## src/rtl/backend_pipe_ctrl.sv

```systemverilog
`default_nettype none
//============================================================================
//  Module   : backend_pipe_ctrl
//  Brief    : Central stall/flush sequencer for the backend. In RUN it turns
//             issue-queue, free-list and ROB back-pressure into per-stage
//             pauses. A commit-side flush runs one FLUSH cycle followed by
//             RECOVER_CYCLES cycles of rename-map recovery before the pipe is
//             released. Saturating stall and flush counters are kept.
//  Revision : 1.0  initial release
//----------------------------------------------------------------------------
//  Ports
//    clk, rst                  clock / asynchronous active-low reset
//    rename_allocatable        free list can supply two PRFs
//    rob_full                  ROB cannot take an instruction pair
//    dispatch_req_{alu,lsu,mdu} pair needs the corresponding issue queue
//    {alu,lsu,mdu}_queue_ready issue queue has room for the pair
//    commit_flush_req          flush pulse from commit, with commit_redirect_pc
//    perf_clr                  synchronous clear of the perf counters
//    pause_decode_rename       hold decode->rename registers
//    pause_rename_dispatch     hold rename_dispatch_reg, suppress queue writes
//    fe_pause_req              pause request to the front end
//    flush_frontend/backend    flush strobes, asserted for the FLUSH cycle
//    recover                   restore rename map from the committed map
//    fe_redirect_valid/pc      fetch redirect (pc is the captured flush PC)
//    ctrl_state                FSM state for debug (RUN=0 FLUSH=1 RECOVER=2)
//    perf_stall_iq/rename      saturating stall-cycle counters
//    perf_flush_cnt            saturating count of accepted flushes
//============================================================================
module backend_pipe_ctrl #(
    parameter int RECOVER_CYCLES = 2,
    parameter int PERF_W         = 32
) (
    input  logic              clk,
    input  logic              rst,
    input  logic              rename_allocatable,
    input  logic              rob_full,
    input  logic              dispatch_req_alu,
    input  logic              dispatch_req_lsu,
    input  logic              dispatch_req_mdu,
    input  logic              alu_queue_ready,
    input  logic              lsu_queue_ready,
    input  logic              mdu_queue_ready,
    input  logic              commit_flush_req,
    input  logic [31:0]       commit_redirect_pc,
    input  logic              perf_clr,
    output logic              pause_decode_rename,
    output logic              pause_rename_dispatch,
    output logic              fe_pause_req,
    output logic              flush_frontend,
    output logic              flush_backend,
    output logic              recover,
    output logic              fe_redirect_valid,
    output logic [31:0]       fe_redirect_pc,
    output logic [1:0]        ctrl_state,
    output logic [PERF_W-1:0] perf_stall_iq,
    output logic [PERF_W-1:0] perf_stall_rename,
    output logic [15:0]       perf_flush_cnt
);

    typedef enum logic [1:0] {
        ST_RUN     = 2'd0,
        ST_FLUSH   = 2'd1,
        ST_RECOVER = 2'd2,
        ST_ILLEGAL = 2'd3
    } state_t;

    localparam logic [3:0] C_REC_LAST = 4'(RECOVER_CYCLES - 1);

    state_t      r_state;
    state_t      w_state_next;
    logic [3:0]  r_rec_cnt;
    logic [3:0]  w_rec_cnt_next;
    logic [31:0] r_redirect_pc;
    logic [PERF_W-1:0] r_stall_iq;
    logic [PERF_W-1:0] r_stall_rename;
    logic [15:0] r_flush_cnt;

    logic w_iq_stall;
    logic w_rn_stall;
    logic w_in_run;
    logic w_flush_take;

    assign w_iq_stall = (dispatch_req_alu & ~alu_queue_ready) |
                        (dispatch_req_lsu & ~lsu_queue_ready) |
                        (dispatch_req_mdu & ~mdu_queue_ready);
    assign w_rn_stall = ~rename_allocatable | rob_full;
    assign w_in_run   = (r_state == ST_RUN);
    assign w_flush_take = (w_state_next == ST_FLUSH);

    // Next-state and outputs. A flush request in any legal state restarts the
    // sequence, which also covers a flush landing on the RECOVER->RUN cycle.
    always_comb begin
        w_state_next          = r_state;
        w_rec_cnt_next        = r_rec_cnt;
        pause_decode_rename   = 1'b0;
        pause_rename_dispatch = 1'b0;
        fe_pause_req          = 1'b0;
        flush_frontend        = 1'b0;
        flush_backend         = 1'b0;
        recover               = 1'b0;
        fe_redirect_valid     = 1'b0;

        case (r_state)
            ST_RUN: begin
                pause_rename_dispatch = w_iq_stall;
                pause_decode_rename   = w_iq_stall | w_rn_stall;
                fe_pause_req          = w_iq_stall | w_rn_stall;
                if (commit_flush_req) begin
                    w_state_next = ST_FLUSH;
                end
            end
            ST_FLUSH: begin
                flush_frontend        = 1'b1;
                flush_backend         = 1'b1;
                fe_redirect_valid     = 1'b1;
                pause_rename_dispatch = 1'b1;
                pause_decode_rename   = 1'b1;
                fe_pause_req          = 1'b1;
                w_state_next          = commit_flush_req ? ST_FLUSH : ST_RECOVER;
                w_rec_cnt_next        = 4'd0;
            end
            ST_RECOVER: begin
                recover               = 1'b1;
                pause_rename_dispatch = 1'b1;
                pause_decode_rename   = 1'b1;
                fe_pause_req          = 1'b1;
                w_rec_cnt_next        = r_rec_cnt + 4'd1;
                if (commit_flush_req) begin
                    w_state_next   = ST_FLUSH;
                    w_rec_cnt_next = 4'd0;
                end else if (r_rec_cnt == C_REC_LAST) begin
                    w_state_next = ST_RUN;
                end
            end
            default: begin
                w_state_next = ST_RUN;
            end
        endcase

        // Reset forces every output low without waiting for a clock edge,
        // including the combinational RUN pauses.
        if (!rst) begin
            pause_decode_rename   = 1'b0;
            pause_rename_dispatch = 1'b0;
            fe_pause_req          = 1'b0;
            flush_frontend        = 1'b0;
            flush_backend         = 1'b0;
            recover               = 1'b0;
            fe_redirect_valid     = 1'b0;
        end
    end

    always_ff @(posedge clk or negedge rst) begin
        if (!rst) begin
            r_state       <= ST_RUN;
            r_rec_cnt     <= 4'd0;
            r_redirect_pc <= 32'd0;
        end else begin
            r_state   <= w_state_next;
            r_rec_cnt <= w_rec_cnt_next;
            if (w_flush_take) begin
                r_redirect_pc <= commit_redirect_pc;
            end
        end
    end

    // Saturating performance counters; clear beats any increment.
    always_ff @(posedge clk or negedge rst) begin
        if (!rst) begin
            r_stall_iq     <= '0;
            r_stall_rename <= '0;
            r_flush_cnt    <= 16'd0;
        end else if (perf_clr) begin
            r_stall_iq     <= '0;
            r_stall_rename <= '0;
            r_flush_cnt    <= 16'd0;
        end else begin
            if (w_in_run && w_iq_stall && (r_stall_iq != '1)) begin
                r_stall_iq <= r_stall_iq + 1'b1;
            end
            if (w_in_run && w_rn_stall && !w_iq_stall && (r_stall_rename != '1)) begin
                r_stall_rename <= r_stall_rename + 1'b1;
            end
            if (w_flush_take && (r_flush_cnt != 16'hFFFF)) begin
                r_flush_cnt <= r_flush_cnt + 16'd1;
            end
        end
    end

    assign fe_redirect_pc    = r_redirect_pc;
    assign ctrl_state        = r_state;
    assign perf_stall_iq     = r_stall_iq;
    assign perf_stall_rename = r_stall_rename;
    assign perf_flush_cnt    = r_flush_cnt;

endmodule
`default_nettype wire
```

## config.mk

```make
export PLATFORM = ihp-sg13g2
export DESIGN_NAME = backend_pipe_ctrl
export DESIGN_NICKNAME = d
export VERILOG_FILES = /design/src/rtl/backend_pipe_ctrl.sv
export SDC_FILE = /design/constraint.sdc
export NUM_CORES = 1
export LEC_CHECK = 0
export ABC_CLOCK_PERIOD_IN_PS = 1600
export BUFFER_PORTS_ARGS = -buffer_cell sg13g2_buf_2
export CORE_MARGIN = 24
export CORE_UTILIZATION = 49
export CTS_CLUSTER_DIAMETER = 60
export DETAILED_ROUTE_END_ITERATION = 6
export PLACE_DENSITY = 0.87
export SYNTH_ARGS = -nofsm -noshare
export SYNTH_HDL_FRONTEND = slang
export SYNTH_SLANG_ARGS = --single-unit
```

## constraint.sdc

```tcl
create_clock -name clk -period 1.6 [get_ports clk]
set_clock_uncertainty 0.2 [all_clocks]
set_input_delay 0.08 -clock clk [delete_from_list [all_inputs] [get_ports clk]]
set_output_delay 0.08 -clock clk [all_outputs]
set_load 0.03 [all_outputs]
```

==> results.sh, run 1 <==
export IMPL_status="complete, but fails checks"
export IMPL_violations="max-fanout violations"
export IMPL_cp_max_fo=8
export IMPL_power_leakage_nw=545
export IMPL_antenna_found_initial=0
export IMPL_design_area_um2=15900
export IMPL_max_freq_mhz=638
export IMPL_grt_pass1_vias=5911
export IMPL_worstMarginPinSlew_ps=306
export IMPL_holdPathStages=3
export IMPL_setup_tns_ps=0
export IMPL_slew_violations=0
export IMPL_period_share=0.979
export IMPL_setup_ws_ps=33.8
export IMPL_syn_area_um2=11300
export IMPL_synth_warnings=1
export IMPL_port_buffers=164
export IMPL_fill_cells=952
export IMPL_setup_viol=0
export IMPL_vias=6190
export IMPL_ir_drop_mv=8.56
export IMPL_die_h_um=200
export IMPL_vias_per_cell=6.12
export IMPL_swShare=0.181
export IMPL_ys_seq_elements=118
export IMPL_gr_total_overflow=0
export IMPL_syn_to_final_growth_pct=40.1
export IMPL_drtIter0Drc=444
export IMPL_hold_start="commit_redirect_pc[26]"
export IMPL_crit_arrival_ps=1600
export IMPL_dpl_worst_slack_ps=-53.4
export IMPL_dp_hpwl_um=20600
export IMPL_wirelength_um=30100
export IMPL_drt_drc_violations_left=0
export IMPL_min_to="fe_redirect_pc[26]"
export IMPL_p_comb_frac=0.069
export IMPL_ys_seq_area_frac=0.511
export IMPL_core_area_um2=22400
export IMPL_cp_end_kind="flip-flop"
export IMPL_drive_gt1_frac=0.273
export IMPL_worstReg2RegStart="perf_stall_rename[1]"
export IMPL_nWellTaps=0
export IMPL_grt_max_degree=17
export IMPL_start_util=0.506
export IMPL_synth_nets=685
export IMPL_rsz0062_at_grt="true"
export IMPL_diodes=0
export IMPL_dieArea_um2=40000
export IMPL_place_area_um2=13400
export IMPL_power_density_nw_per_um2=568
export IMPL_num_io_pins=165
export IMPL_reg2reg_slack_ps=30
export IMPL_postSynthCellCount=641
export IMPL_drv_fanout=1
export IMPL_timing_slew_headroom=0.878
export IMPL_grt_first_pass_wirelength_um=44000
export IMPL_mostFrequentLayoutCell="buf_2"
export IMPL_clkPwrFrac=0.467
export IMPL_row_count=39
export IMPL_p_int_mw=7.37
export IMPL_path_class="flip-flop to flip-flop"
export IMPL_nets=1046
export IMPL_htree_levels=5
export IMPL_synth_cell_types=33
export IMPL_cts_made_buffers=49
export IMPL_worstRegToRegCells=6
export IMPL_cts_clk_slew_worst_paths_ps=30
export IMPL_fin_crit_ps=1570
export IMPL_ant_nets=0
export IMPL_clock_sinks=118
export IMPL_root_buffer="buf_8"
export IMPL_postSynthAreaPerCell_um2=17.7
export IMPL_grt_usage=0.0978
export IMPL_reg2reg_to="perf_stall_rename[27]"
export IMPL_p_seq_frac=0.464
export IMPL_max_cap_viol_count=0
export IMPL_hold_path_class="primary input to flip-flop"
export IMPL_switchingPower_mw=1.63
export IMPL_cts_tree="done"
export IMPL_firstDrtPassIters=4
export IMPL_cp_required_ps=1640
export IMPL_clockBufferDepth=3
export IMPL_insertion_delay_ps=370
export IMPL_wire_per_inst_um=29.8
export IMPL_hold_violations=0
export IMPL_fp_dieW_um=200
export IMPL_worstSetupStartpointType="flip-flop"
export IMPL_final_cell_mix="180 x buf_2, 123 x buf_1, 108 x dfrbpq_1, 63 x mux2_1, 58 x nor2_1"
export IMPL_place_congestion=0.530
-- how the worst max path moves through the flow --
stage	startpoint	cells after the start	to	slack (ps)
4_1_cts	perf_stall_iq[12]	6	perf_stall_iq[23]	20
2_1_floorplan	perf_stall_iq[17]	6	perf_stall_iq[25]	10
3_3_place_gp	perf_stall_rename[16]	6	perf_stall_rename[25]	10
5_1_grt	perf_stall_rename[1]	6	perf_stall_rename[18]	-30
6_report	perf_stall_rename[1]	6	perf_stall_rename[27]	30
3_5_place_dp	perf_stall_rename[15]	6	perf_stall_rename[25]	-50
-- cells in the mapped netlist --
master    instances  area share
nand2b_1          4      0.0032
dfrbpq_1        118        0.51
nand3b_1          2      0.0022
and4_1           11       0.014
buf_4             7      0.0090
nor4_2            5      0.0096
nor2_1           58       0.037
buf_8             3      0.0063
buf_2             7      0.0056
nand4_1          18       0.017
a22oi_1           3      0.0029
nand2_1          34       0.022
a21oi_2           2      0.0026
xnor2_1           3      0.0038
nor3_2            6      0.0087
and2_1           15       0.012
a21o_1            7      0.0079
nand2b_2          1      0.0013
mux2_1           63        0.10
nor2_2            2      0.0019
o21ai_1          30       0.024
nand3_1          28       0.022
nor2b_1          33       0.026
inv_1            29       0.014
or4_1             5      0.0064
or3_1            19       0.021
and3_1           10       0.011
nor3_1           34       0.027
or2_1             3      0.0024
a21oi_1          43       0.034
buf_1            23       0.015
nor4_1           12       0.012
and4_2            3      0.0043
-- cell type report --
type | count | area, µm² | share of cell area
inverters | 29 | 158 | 0.00996
clock buffers | 50 | 1510 | 0.0953
clock inverters | 10 | 54.4 | 0.00343
multi-input cells | 454 | 5040 | 0.318
flip-flops and latches | 118 | 5800 | 0.366
repair buffers | 350 | 3290 | 0.207
-- cell families after synthesis --
logic type / count (synthesis) / synth area share
AOI/OAI and AO/OA: 85 / 0.0718
buffers and inverters: 69 / 0.0496
DFF: 118 / 0.511
xor gates and xnor gates: 3 / 0.00385
muxes: 63 / 0.101
and+or+nand+nor: 303 / 0.263
-- power by group through the flow --
| stage | combinational, mW | clock (mW) | sequential, mW |
|---|---|---|---|
| after floorplan | 0.191 | 0 | 4.30 |
| after global placement | 0.533 | 0 | 4.19 |
| after detailed placement | 0.543 | 0 | 4.19 |
| after CTS | 0.614 | 4.17 | 4.17 |
| after global routing | 0.667 | 4.40 | 4.18 |
| final | 0.625 | 4.20 | 4.18 |
-- per-stage QoR --
stage | util | hold slack, ps | cells | total power, mW
5_1_grt | 0.709 | 21.0 | 1011 | 9.25
4_1_cts | 0.699 | 43.9 | 998 | 8.96
3_3_place_gp | 0.599 | 68.3 | 897 | 4.72
2_1_floorplan | - | -23.0 | 641 | 4.49
6_report | 0.709 | 63.7 | 1011 | 9.00
3_5_place_dp | 0.599 | 69.7 | 897 | 4.74
-- state kept, by name, summed over array words and instances (netlist names) --
register and flops:
ctrl_state 2, fe_redirect_pc 32, perf_flush_cnt 16, perf_stall_iq 32, perf_stall_rename 32, r_rec_cnt 4
-- critical path, stage by stage (launching register included) --
cell	delay (ps)
dfrbpq_1	240
and3_1	180
nand4_1	150
or4_1	290
buf_4	120
or3_1	170
a21oi_1	90
-- layer usage --
| layer | global-route usage | vias up | wire length, µm |
|---|---|---|---|
| Metal1 | - | 3101 | - |
| Metal2 | 0.269 | 2878 | 17300 |
| Metal3 | 0.132 | 211 | 11400 |
| Metal4 | 0.00691 | 0 | 1330 |
| Metal5 | 0 | - | 0 |
-- repair_timing --
action                                 in CTS  in global routing
pin swaps                                   1                 22
setup endpoints to repair                  12                 38
setup buffers                               1                 13
endpoints found under the hold margin      85                  0
resized for setup                           0                 26
hold buffers                               40                  0
Power figures use the tool's default switching activity.
==> run 2, diff against run 1 <==
==> config.mk (replaced) <==
export PLATFORM = ihp-sg13g2
export DESIGN_NAME = backend_pipe_ctrl
export DESIGN_NICKNAME = d
export VERILOG_FILES = /design/src/rtl/backend_pipe_ctrl.sv
export SDC_FILE = /design/constraint.sdc
export NUM_CORES = 1
export LEC_CHECK = 0
export ABC_CLOCK_PERIOD_IN_PS = 1850
export BUFFER_PORTS_ARGS = -buffer_cell sg13g2_buf_2
export CELL_PAD_IN_SITES_DETAIL_PLACEMENT = 1
export CELL_PAD_IN_SITES_GLOBAL_PLACEMENT = 2
export CORE_MARGIN = 24
export CORE_UTILIZATION = 39
export CTS_CLUSTER_DIAMETER = 60
export DETAILED_ROUTE_END_ITERATION = 6
export PLACE_DENSITY = 0.95
export SYNTH_ARGS = -nofsm -noshare
export SYNTH_HDL_FRONTEND = slang
export SYNTH_SLANG_ARGS = --single-unit
==> constraint.sdc (replaced) <==
create_clock -name clk -period 1.85 [get_ports clk]
set_clock_uncertainty 0.2 [all_clocks]
set_input_delay 0.0925 -clock clk [delete_from_list [all_inputs] [get_ports clk]]
set_output_delay 0.0925 -clock clk [all_outputs]
set_load 0.03 [all_outputs]
==> run 2 against run 1 <==
  * Largest cell class unchanged
  * Clock power shrank 13%
  * Combinational power shrank 12%
  * Sequential cell count stayed put
  * Non-clock buffer count shrank 84
  * Clock-buffer cell count decreased by 1
  * Maximum frequency fell by 11%
  * Register-to-register slack better by 60 ps
  * Core utilization is 18 points lower
  * Critical endpoint is now perf_stall_iq[19]
  * Worst setup slack improved by 64 ps
  * The run still ends with max-fanout violations unresolved
  * Sequential power shrank 13%
  * Hold slack got worse by 22 ps
  * Die area rose by 19%
==> results.sh, run 2 (synthesized netlist as in run 1, its figures left out) <==
export IMPL_place_congestion=0.610
export IMPL_p_seq_frac=0.461
export IMPL_violations="max-fanout violations"
export IMPL_crit_arrival_ps=1790
export IMPL_grt_max_degree=17
export IMPL_firstDrtPassIters=4
export IMPL_swShare=0.188
export IMPL_period_share=0.947
export IMPL_wirelength_um=32400
export IMPL_num_io_pins=165
export IMPL_layout_cells_non_filler=926
export IMPL_cp_max_fo=7
export IMPL_drtIter0Drc=315
export IMPL_nets=962
export IMPL_p_comb_frac=0.070
export IMPL_rsz0062_at_grt="false"
export IMPL_slowest_stage="or4_2"
export IMPL_drive_gt1_frac=0.265
export IMPL_clkPwrFrac=0.469
export IMPL_diodes=0
export IMPL_path_class="flip-flop to flip-flop"
export IMPL_die_h_um=218
export IMPL_vias_per_cell=6.47
export IMPL_row_count=44
export IMPL_hold_start="alu_queue_ready"
export IMPL_dp_cells=827
export IMPL_dpl_worst_slack_ps=132
export IMPL_insertion_delay_ps=380
export IMPL_reg2reg_slack_ps=100
export IMPL_vias=5995
export IMPL_cts_clk_slew_worst_paths_ps=30
export IMPL_ir_drop_mv=11.2
export IMPL_fp_dieW_um=218
export IMPL_grt_first_pass_wirelength_um=48100
export IMPL_cts_tree="done"
export IMPL_syn_to_final_growth_pct=33.3
export IMPL_final_core_util=0.534
export IMPL_fill_cells=1844
export IMPL_dieArea_um2=47700
export IMPL_final_cell_mix="174 x buf_2, 118 x dfrbpq_1, 63 x mux2_1, 58 x nor2_1, 52 x buf_1"
export IMPL_setup_viol=0
export IMPL_status="complete, but fails checks"
export IMPL_max_freq_mhz=571
export IMPL_drt_drc_violations_left=0
export IMPL_core_area_um2=28300
export IMPL_htree_levels=5
export IMPL_worstSetupStartpointType="flip-flop"
export IMPL_setup_tns_ps=0
export IMPL_fin_crit_ps=1750
export IMPL_gr_total_overflow=0
export IMPL_worstReg2RegStart="perf_stall_iq[10]"
export IMPL_worstRegToRegCells=5
export IMPL_nWellTaps=0
export IMPL_antenna_found_initial=0
export IMPL_clockBufferDepth=3
export IMPL_reg2reg_to="perf_stall_iq[19]"
export IMPL_critical_path_max_stage_delay_ps=380
export IMPL_clock_sinks=118
export IMPL_cts_made_buffers=49
export IMPL_cp_cell_sequence="and4_2, nand3_1, or4_2, nor4_1, mux2_1"
export IMPL_hold_violations=0
export IMPL_holdPathStages=6
export IMPL_drv_fanout=1
export IMPL_multiInputGateArea_um2=4980
export IMPL_hold_path_class="primary input to flip-flop"
export IMPL_port_buffers=164
export IMPL_design_area_um2=15100
export IMPL_max_cap_viol_count=0
export IMPL_worstMarginPinSlew_ps=382
export IMPL_start_util=0.400
export IMPL_root_buffer="buf_8"
export IMPL_mostFrequentLayoutCell="buf_2"
export IMPL_switchingPower_mw=1.48
export IMPL_seqCellArea_um2=5780
export IMPL_setup_ws_ps=97.9
export IMPL_cp_required_ps=1890
export IMPL_ant_nets=0
export IMPL_grt_usage=0.0888
export IMPL_p_int_mw=6.36
export IMPL_grt_pass1_vias=6272
export IMPL_timing_slew_headroom=0.848
export IMPL_slew_violations=0
export IMPL_min_to="perf_stall_rename[4]"
export IMPL_power_leakage_nw=844
export IMPL_cp_end_kind="flip-flop"
export IMPL_place_area_um2=12900
export IMPL_power_density_nw_per_um2=520
export IMPL_dp_hpwl_um=22100
export IMPL_wire_per_inst_um=35.0
[run 2: changes by cell type in the layout (fill, tap and decap cells not counted), sizes merged]
cell / previous run / this run
buf: 360 / 277
dlygate4sd3: 40 / 38
[run 2: layout make-up]
cell class | instances | area share
clock buffer | 49 | 0.0998
clock inverter | 10 | 0.00361
inverter | 29 | 0.0105
multi-input combinational | 454 | 0.330
sequential | 118 | 0.383
timing repair buffer | 266 | 0.173
[run 2: how the worst max path moves through the flow]
stage | start | end | slack [ps] | depth (start not counted)
finish | perf_stall_iq[10] | perf_stall_iq[19] | 100 | 5
global route | perf_stall_iq[3] | perf_stall_iq[19] | 7 | 5
CTS | perf_stall_iq[28] | perf_stall_iq[19] | 70 | 6
detailed placement | perf_stall_iq[9] | perf_stall_iq[29] | 130 | 6
global placement | perf_stall_iq[9] | perf_stall_iq[28] | 200 | 6
floorplan | perf_stall_iq[9] | perf_stall_iq[25] | 220 | 6
[run 2: repair_timing]
item	4_1_cts	5_1_grt
hold buffers	38	0
resized for setup	0	2
setup buffers	0	2
setup endpoints to repair	0	17
hold endpoints to repair	79	0
[run 2: metrics by stage]
stage	power, mW	hold WS [ps]
2_1_floorplan	3.88	-10.5
3_3_place_gp	4.08	84.5
4_1_cts	7.79	31.9
3_5_place_dp	4.10	85.2
6_report	7.84	41.4
5_1_grt	8.05	25.7
[run 2: power groups by stage]
| stage | clock (mW) | combinational, mW | sequential [mW] |
|---|---|---|---|
| final | 3.67 | 0.549 | 3.62 |
| after global routing | 3.85 | 0.582 | 3.62 |
| after CTS | 3.65 | 0.534 | 3.61 |
| after detailed placement | 0 | 0.468 | 3.63 |
| after global placement | 0 | 0.456 | 3.62 |
| after floorplan | 0 | 0.165 | 3.71 |
[run 2: per-layer routing]
| metal | global-route usage | vias to the layer above | wire length (µm) |
|---|---|---|---|
| Metal5 | 0 | - | 0 |
| Metal4 | 0.000644 | 0 | 406 |
| Metal3 | 0.131 | 86 | 13700 |
| Metal2 | 0.235 | 2989 | 18300 |
| Metal1 | - | 2920 | - |
[run 2: worst max-delay path, delay by kind of cell, from the launching register on]
family / cells / cell delay [ps]
mux: 1 / 220
flops: 1 / 230
simple gates: 4 / 980
==> run 3, diff against run 2 <==
--- a/config.mk
+++ b/config.mk
@@ -9,7 +9,7 @@
 export BUFFER_PORTS_ARGS = -buffer_cell sg13g2_buf_2
 export CELL_PAD_IN_SITES_DETAIL_PLACEMENT = 1
 export CELL_PAD_IN_SITES_GLOBAL_PLACEMENT = 2
-export CORE_MARGIN = 24
+export CORE_MARGIN = 25
 export CORE_UTILIZATION = 39
 export CTS_CLUSTER_DIAMETER = 60
 export DETAILED_ROUTE_END_ITERATION = 6
==> run 3 against run 2 <==
  * The flow still finishes with violations (max-fanout violations)
  * Maximum frequency rose by 0.63%
  * Non-clock buffer count is 2 higher
  * Routed wire length hardly changed
  * Design area barely moved
  * Register-to-register slack hardly changed
  * Core utilization rose by 0.13 points
  * Largest cell class unchanged
  * Total power hardly changed
  * Critical endpoint is now perf_stall_iq[25]
  * Critical path type unchanged
  * Sequential power about the same
  * Hold slack improved by 40 ps
  * Combinational power decreased by 2%
  * Worst setup slack improved by 11 ps
  * Die area rose by 1.8%
==> results.sh, run 3 (synthesized netlist as in run 1, its figures left out) <==
export IMPL_status="complete, but fails checks"
export IMPL_violations="max-fanout violations"
export IMPL_mostFrequentLayoutCell="buf_2"
export IMPL_grt_first_pass_wirelength_um=48500
export IMPL_clockBufferDepth=3
export IMPL_final_cell_mix="167 x buf_2, 118 x dfrbpq_1, 64 x buf_1, 63 x mux2_1, 58 x nor2_1"
export IMPL_dp_hpwl_um=22800
export IMPL_dieArea_um2=48500
export IMPL_holdWs_ps=81.3
export IMPL_cp_required_ps=1900
export IMPL_p_comb_frac=0.069
export IMPL_rsz0062_at_grt="false"
export IMPL_port_buffers=164
export IMPL_worstSetupStartpointType="flip-flop"
export IMPL_wirelength_um=32300
export IMPL_grt_max_degree=17
export IMPL_diodes=0
export IMPL_hold_violations=0
export IMPL_switchingPower_mw=1.48
export IMPL_num_io_pins=165
export IMPL_firstDrtPassIters=4
export IMPL_drive_gt1_frac=0.255
export IMPL_dr_wl_metal4_um=461
export IMPL_gr_total_overflow=0
export IMPL_fp_dieW_um=220
export IMPL_row_count=44
export IMPL_max_cap_viol_count=0
export IMPL_max_freq_mhz=574
export IMPL_routed_top_layer="Metal4"
export IMPL_setup_viol=0
export IMPL_seqCellArea_um2=5780
export IMPL_cp_end_kind="flip-flop"
export IMPL_cts_made_buffers=49
export IMPL_route_metal3_wl_um=13900
export IMPL_antenna_found_initial=0
export IMPL_grt_pass1_vias=6248
export IMPL_vias_per_cell=6.28
export IMPL_p_seq_frac=0.462
export IMPL_setup_tns_ps=0
export IMPL_place_congestion=0.590
export IMPL_ir_drop_mv=5.30
export IMPL_die_h_um=220
export IMPL_multiInputGateArea_um2=4980
export IMPL_drt_drc_violations_left=0
export IMPL_crit_arrival_ps=1790
export IMPL_insertion_delay_ps=370
export IMPL_hold_path_class="primary input to flip-flop"
export IMPL_wl_metal2_um=18000
export IMPL_vias=5832
export IMPL_clkPwrFrac=0.469
export IMPL_power_leakage_nw=840
export IMPL_final_core_util=0.535
export IMPL_start_util=0.401
export IMPL_power_density_nw_per_um2=520
export IMPL_swShare=0.189
export IMPL_clock_sinks=118
export IMPL_timing_slew_headroom=0.854
export IMPL_htree_levels=5
export IMPL_slew_violations=0
export IMPL_cp_max_fo=6
export IMPL_path_class="flip-flop to flip-flop"
export IMPL_cts_tree="done"
export IMPL_wire_per_inst_um=34.9
export IMPL_grt_usage=0.0887
export IMPL_root_buffer="buf_8"
export IMPL_syn_to_final_growth_pct=33.2
export IMPL_fin_crit_ps=1740
export IMPL_fill_cells=1825
export IMPL_drv_fanout=1
export IMPL_cts_clk_slew_worst_paths_ps=30
export IMPL_nets=964
export IMPL_drtIter0Drc=271
export IMPL_period_share=0.941
export IMPL_worstMarginPinSlew_ps=366
export IMPL_nWellTaps=0
export IMPL_p_int_mw=6.36
export IMPL_ant_nets=0
export IMPL_core_area_um2=28200
run 3: repair_timing:
item,4_1_cts,5_1_grt
hold buffers,36,0
gates resized for setup,0,1
endpoints found under the setup margin,0,5
endpoints found under the hold margin,68,0
setup buffers,0,4
run 3: power groups by stage:
stage                     Combinational (mW)  Sequential [mW]  Clock (mW)
final                                  0.540             3.62        3.68
after global routing                   0.578             3.62        3.83
after CTS                              0.533             3.61        3.65
after detailed placement               0.473             3.63           0
after global placement                 0.460             3.62           0
after floorplan                        0.165             3.71           0
run 3: worst paths after layout:
check / from / to / slack (ps) / cells after the start
worst max-delay path: perf_stall_iq[17] / perf_stall_iq[25] / 110 / 6
worst min-delay path: rob_full / perf_stall_rename[2] / 80 / 6
worst max register to register: perf_stall_iq[17] / perf_stall_iq[25] / 110 / 6
worst min register to register: perf_flush_cnt[5] / perf_flush_cnt[5] / 100 / 2
max in group asynchronous: rst / perf_stall_iq[12] / 730 / 4
min in group asynchronous: rst / perf_stall_rename[0] / 330 / 3
run 3: metal layers:
metal   track usage  vias to the layer above
Metal1            -                     2931
Metal2        0.232                     2817
Metal3        0.133                       84
Metal4     0.000182                        0
Metal5            0                        -
run 3: critical path, stage by stage, from the launching register on:
cell and delay [ps]:
dfrbpq_1 240, and4_1 230, nand4_1 220, or4_1 300
buf_1 120, nor4_2 140, mux2_1 180
run 3: area by class of cell:
type / instances / area share
timing repair buffer: 268 / 0.172
multi-input combinational: 454 / 0.331
sequential: 118 / 0.384
clock buffer: 49 / 0.0998
clock inverter: 10 / 0.00361
inverter: 29 / 0.0105
run 3: per-stage QoR:
stage          power (mW)  setup slack [ps]  instances  area [µm²]
2_1_floorplan        3.88               215        641       11300
3_3_place_gp         4.09               162        829       12900
3_5_place_dp         4.11               111        829       12900
4_1_cts              7.79              84.7        924       15000
5_1_grt              8.03              1.87        928       15100
6_report             7.84               109        928       15100
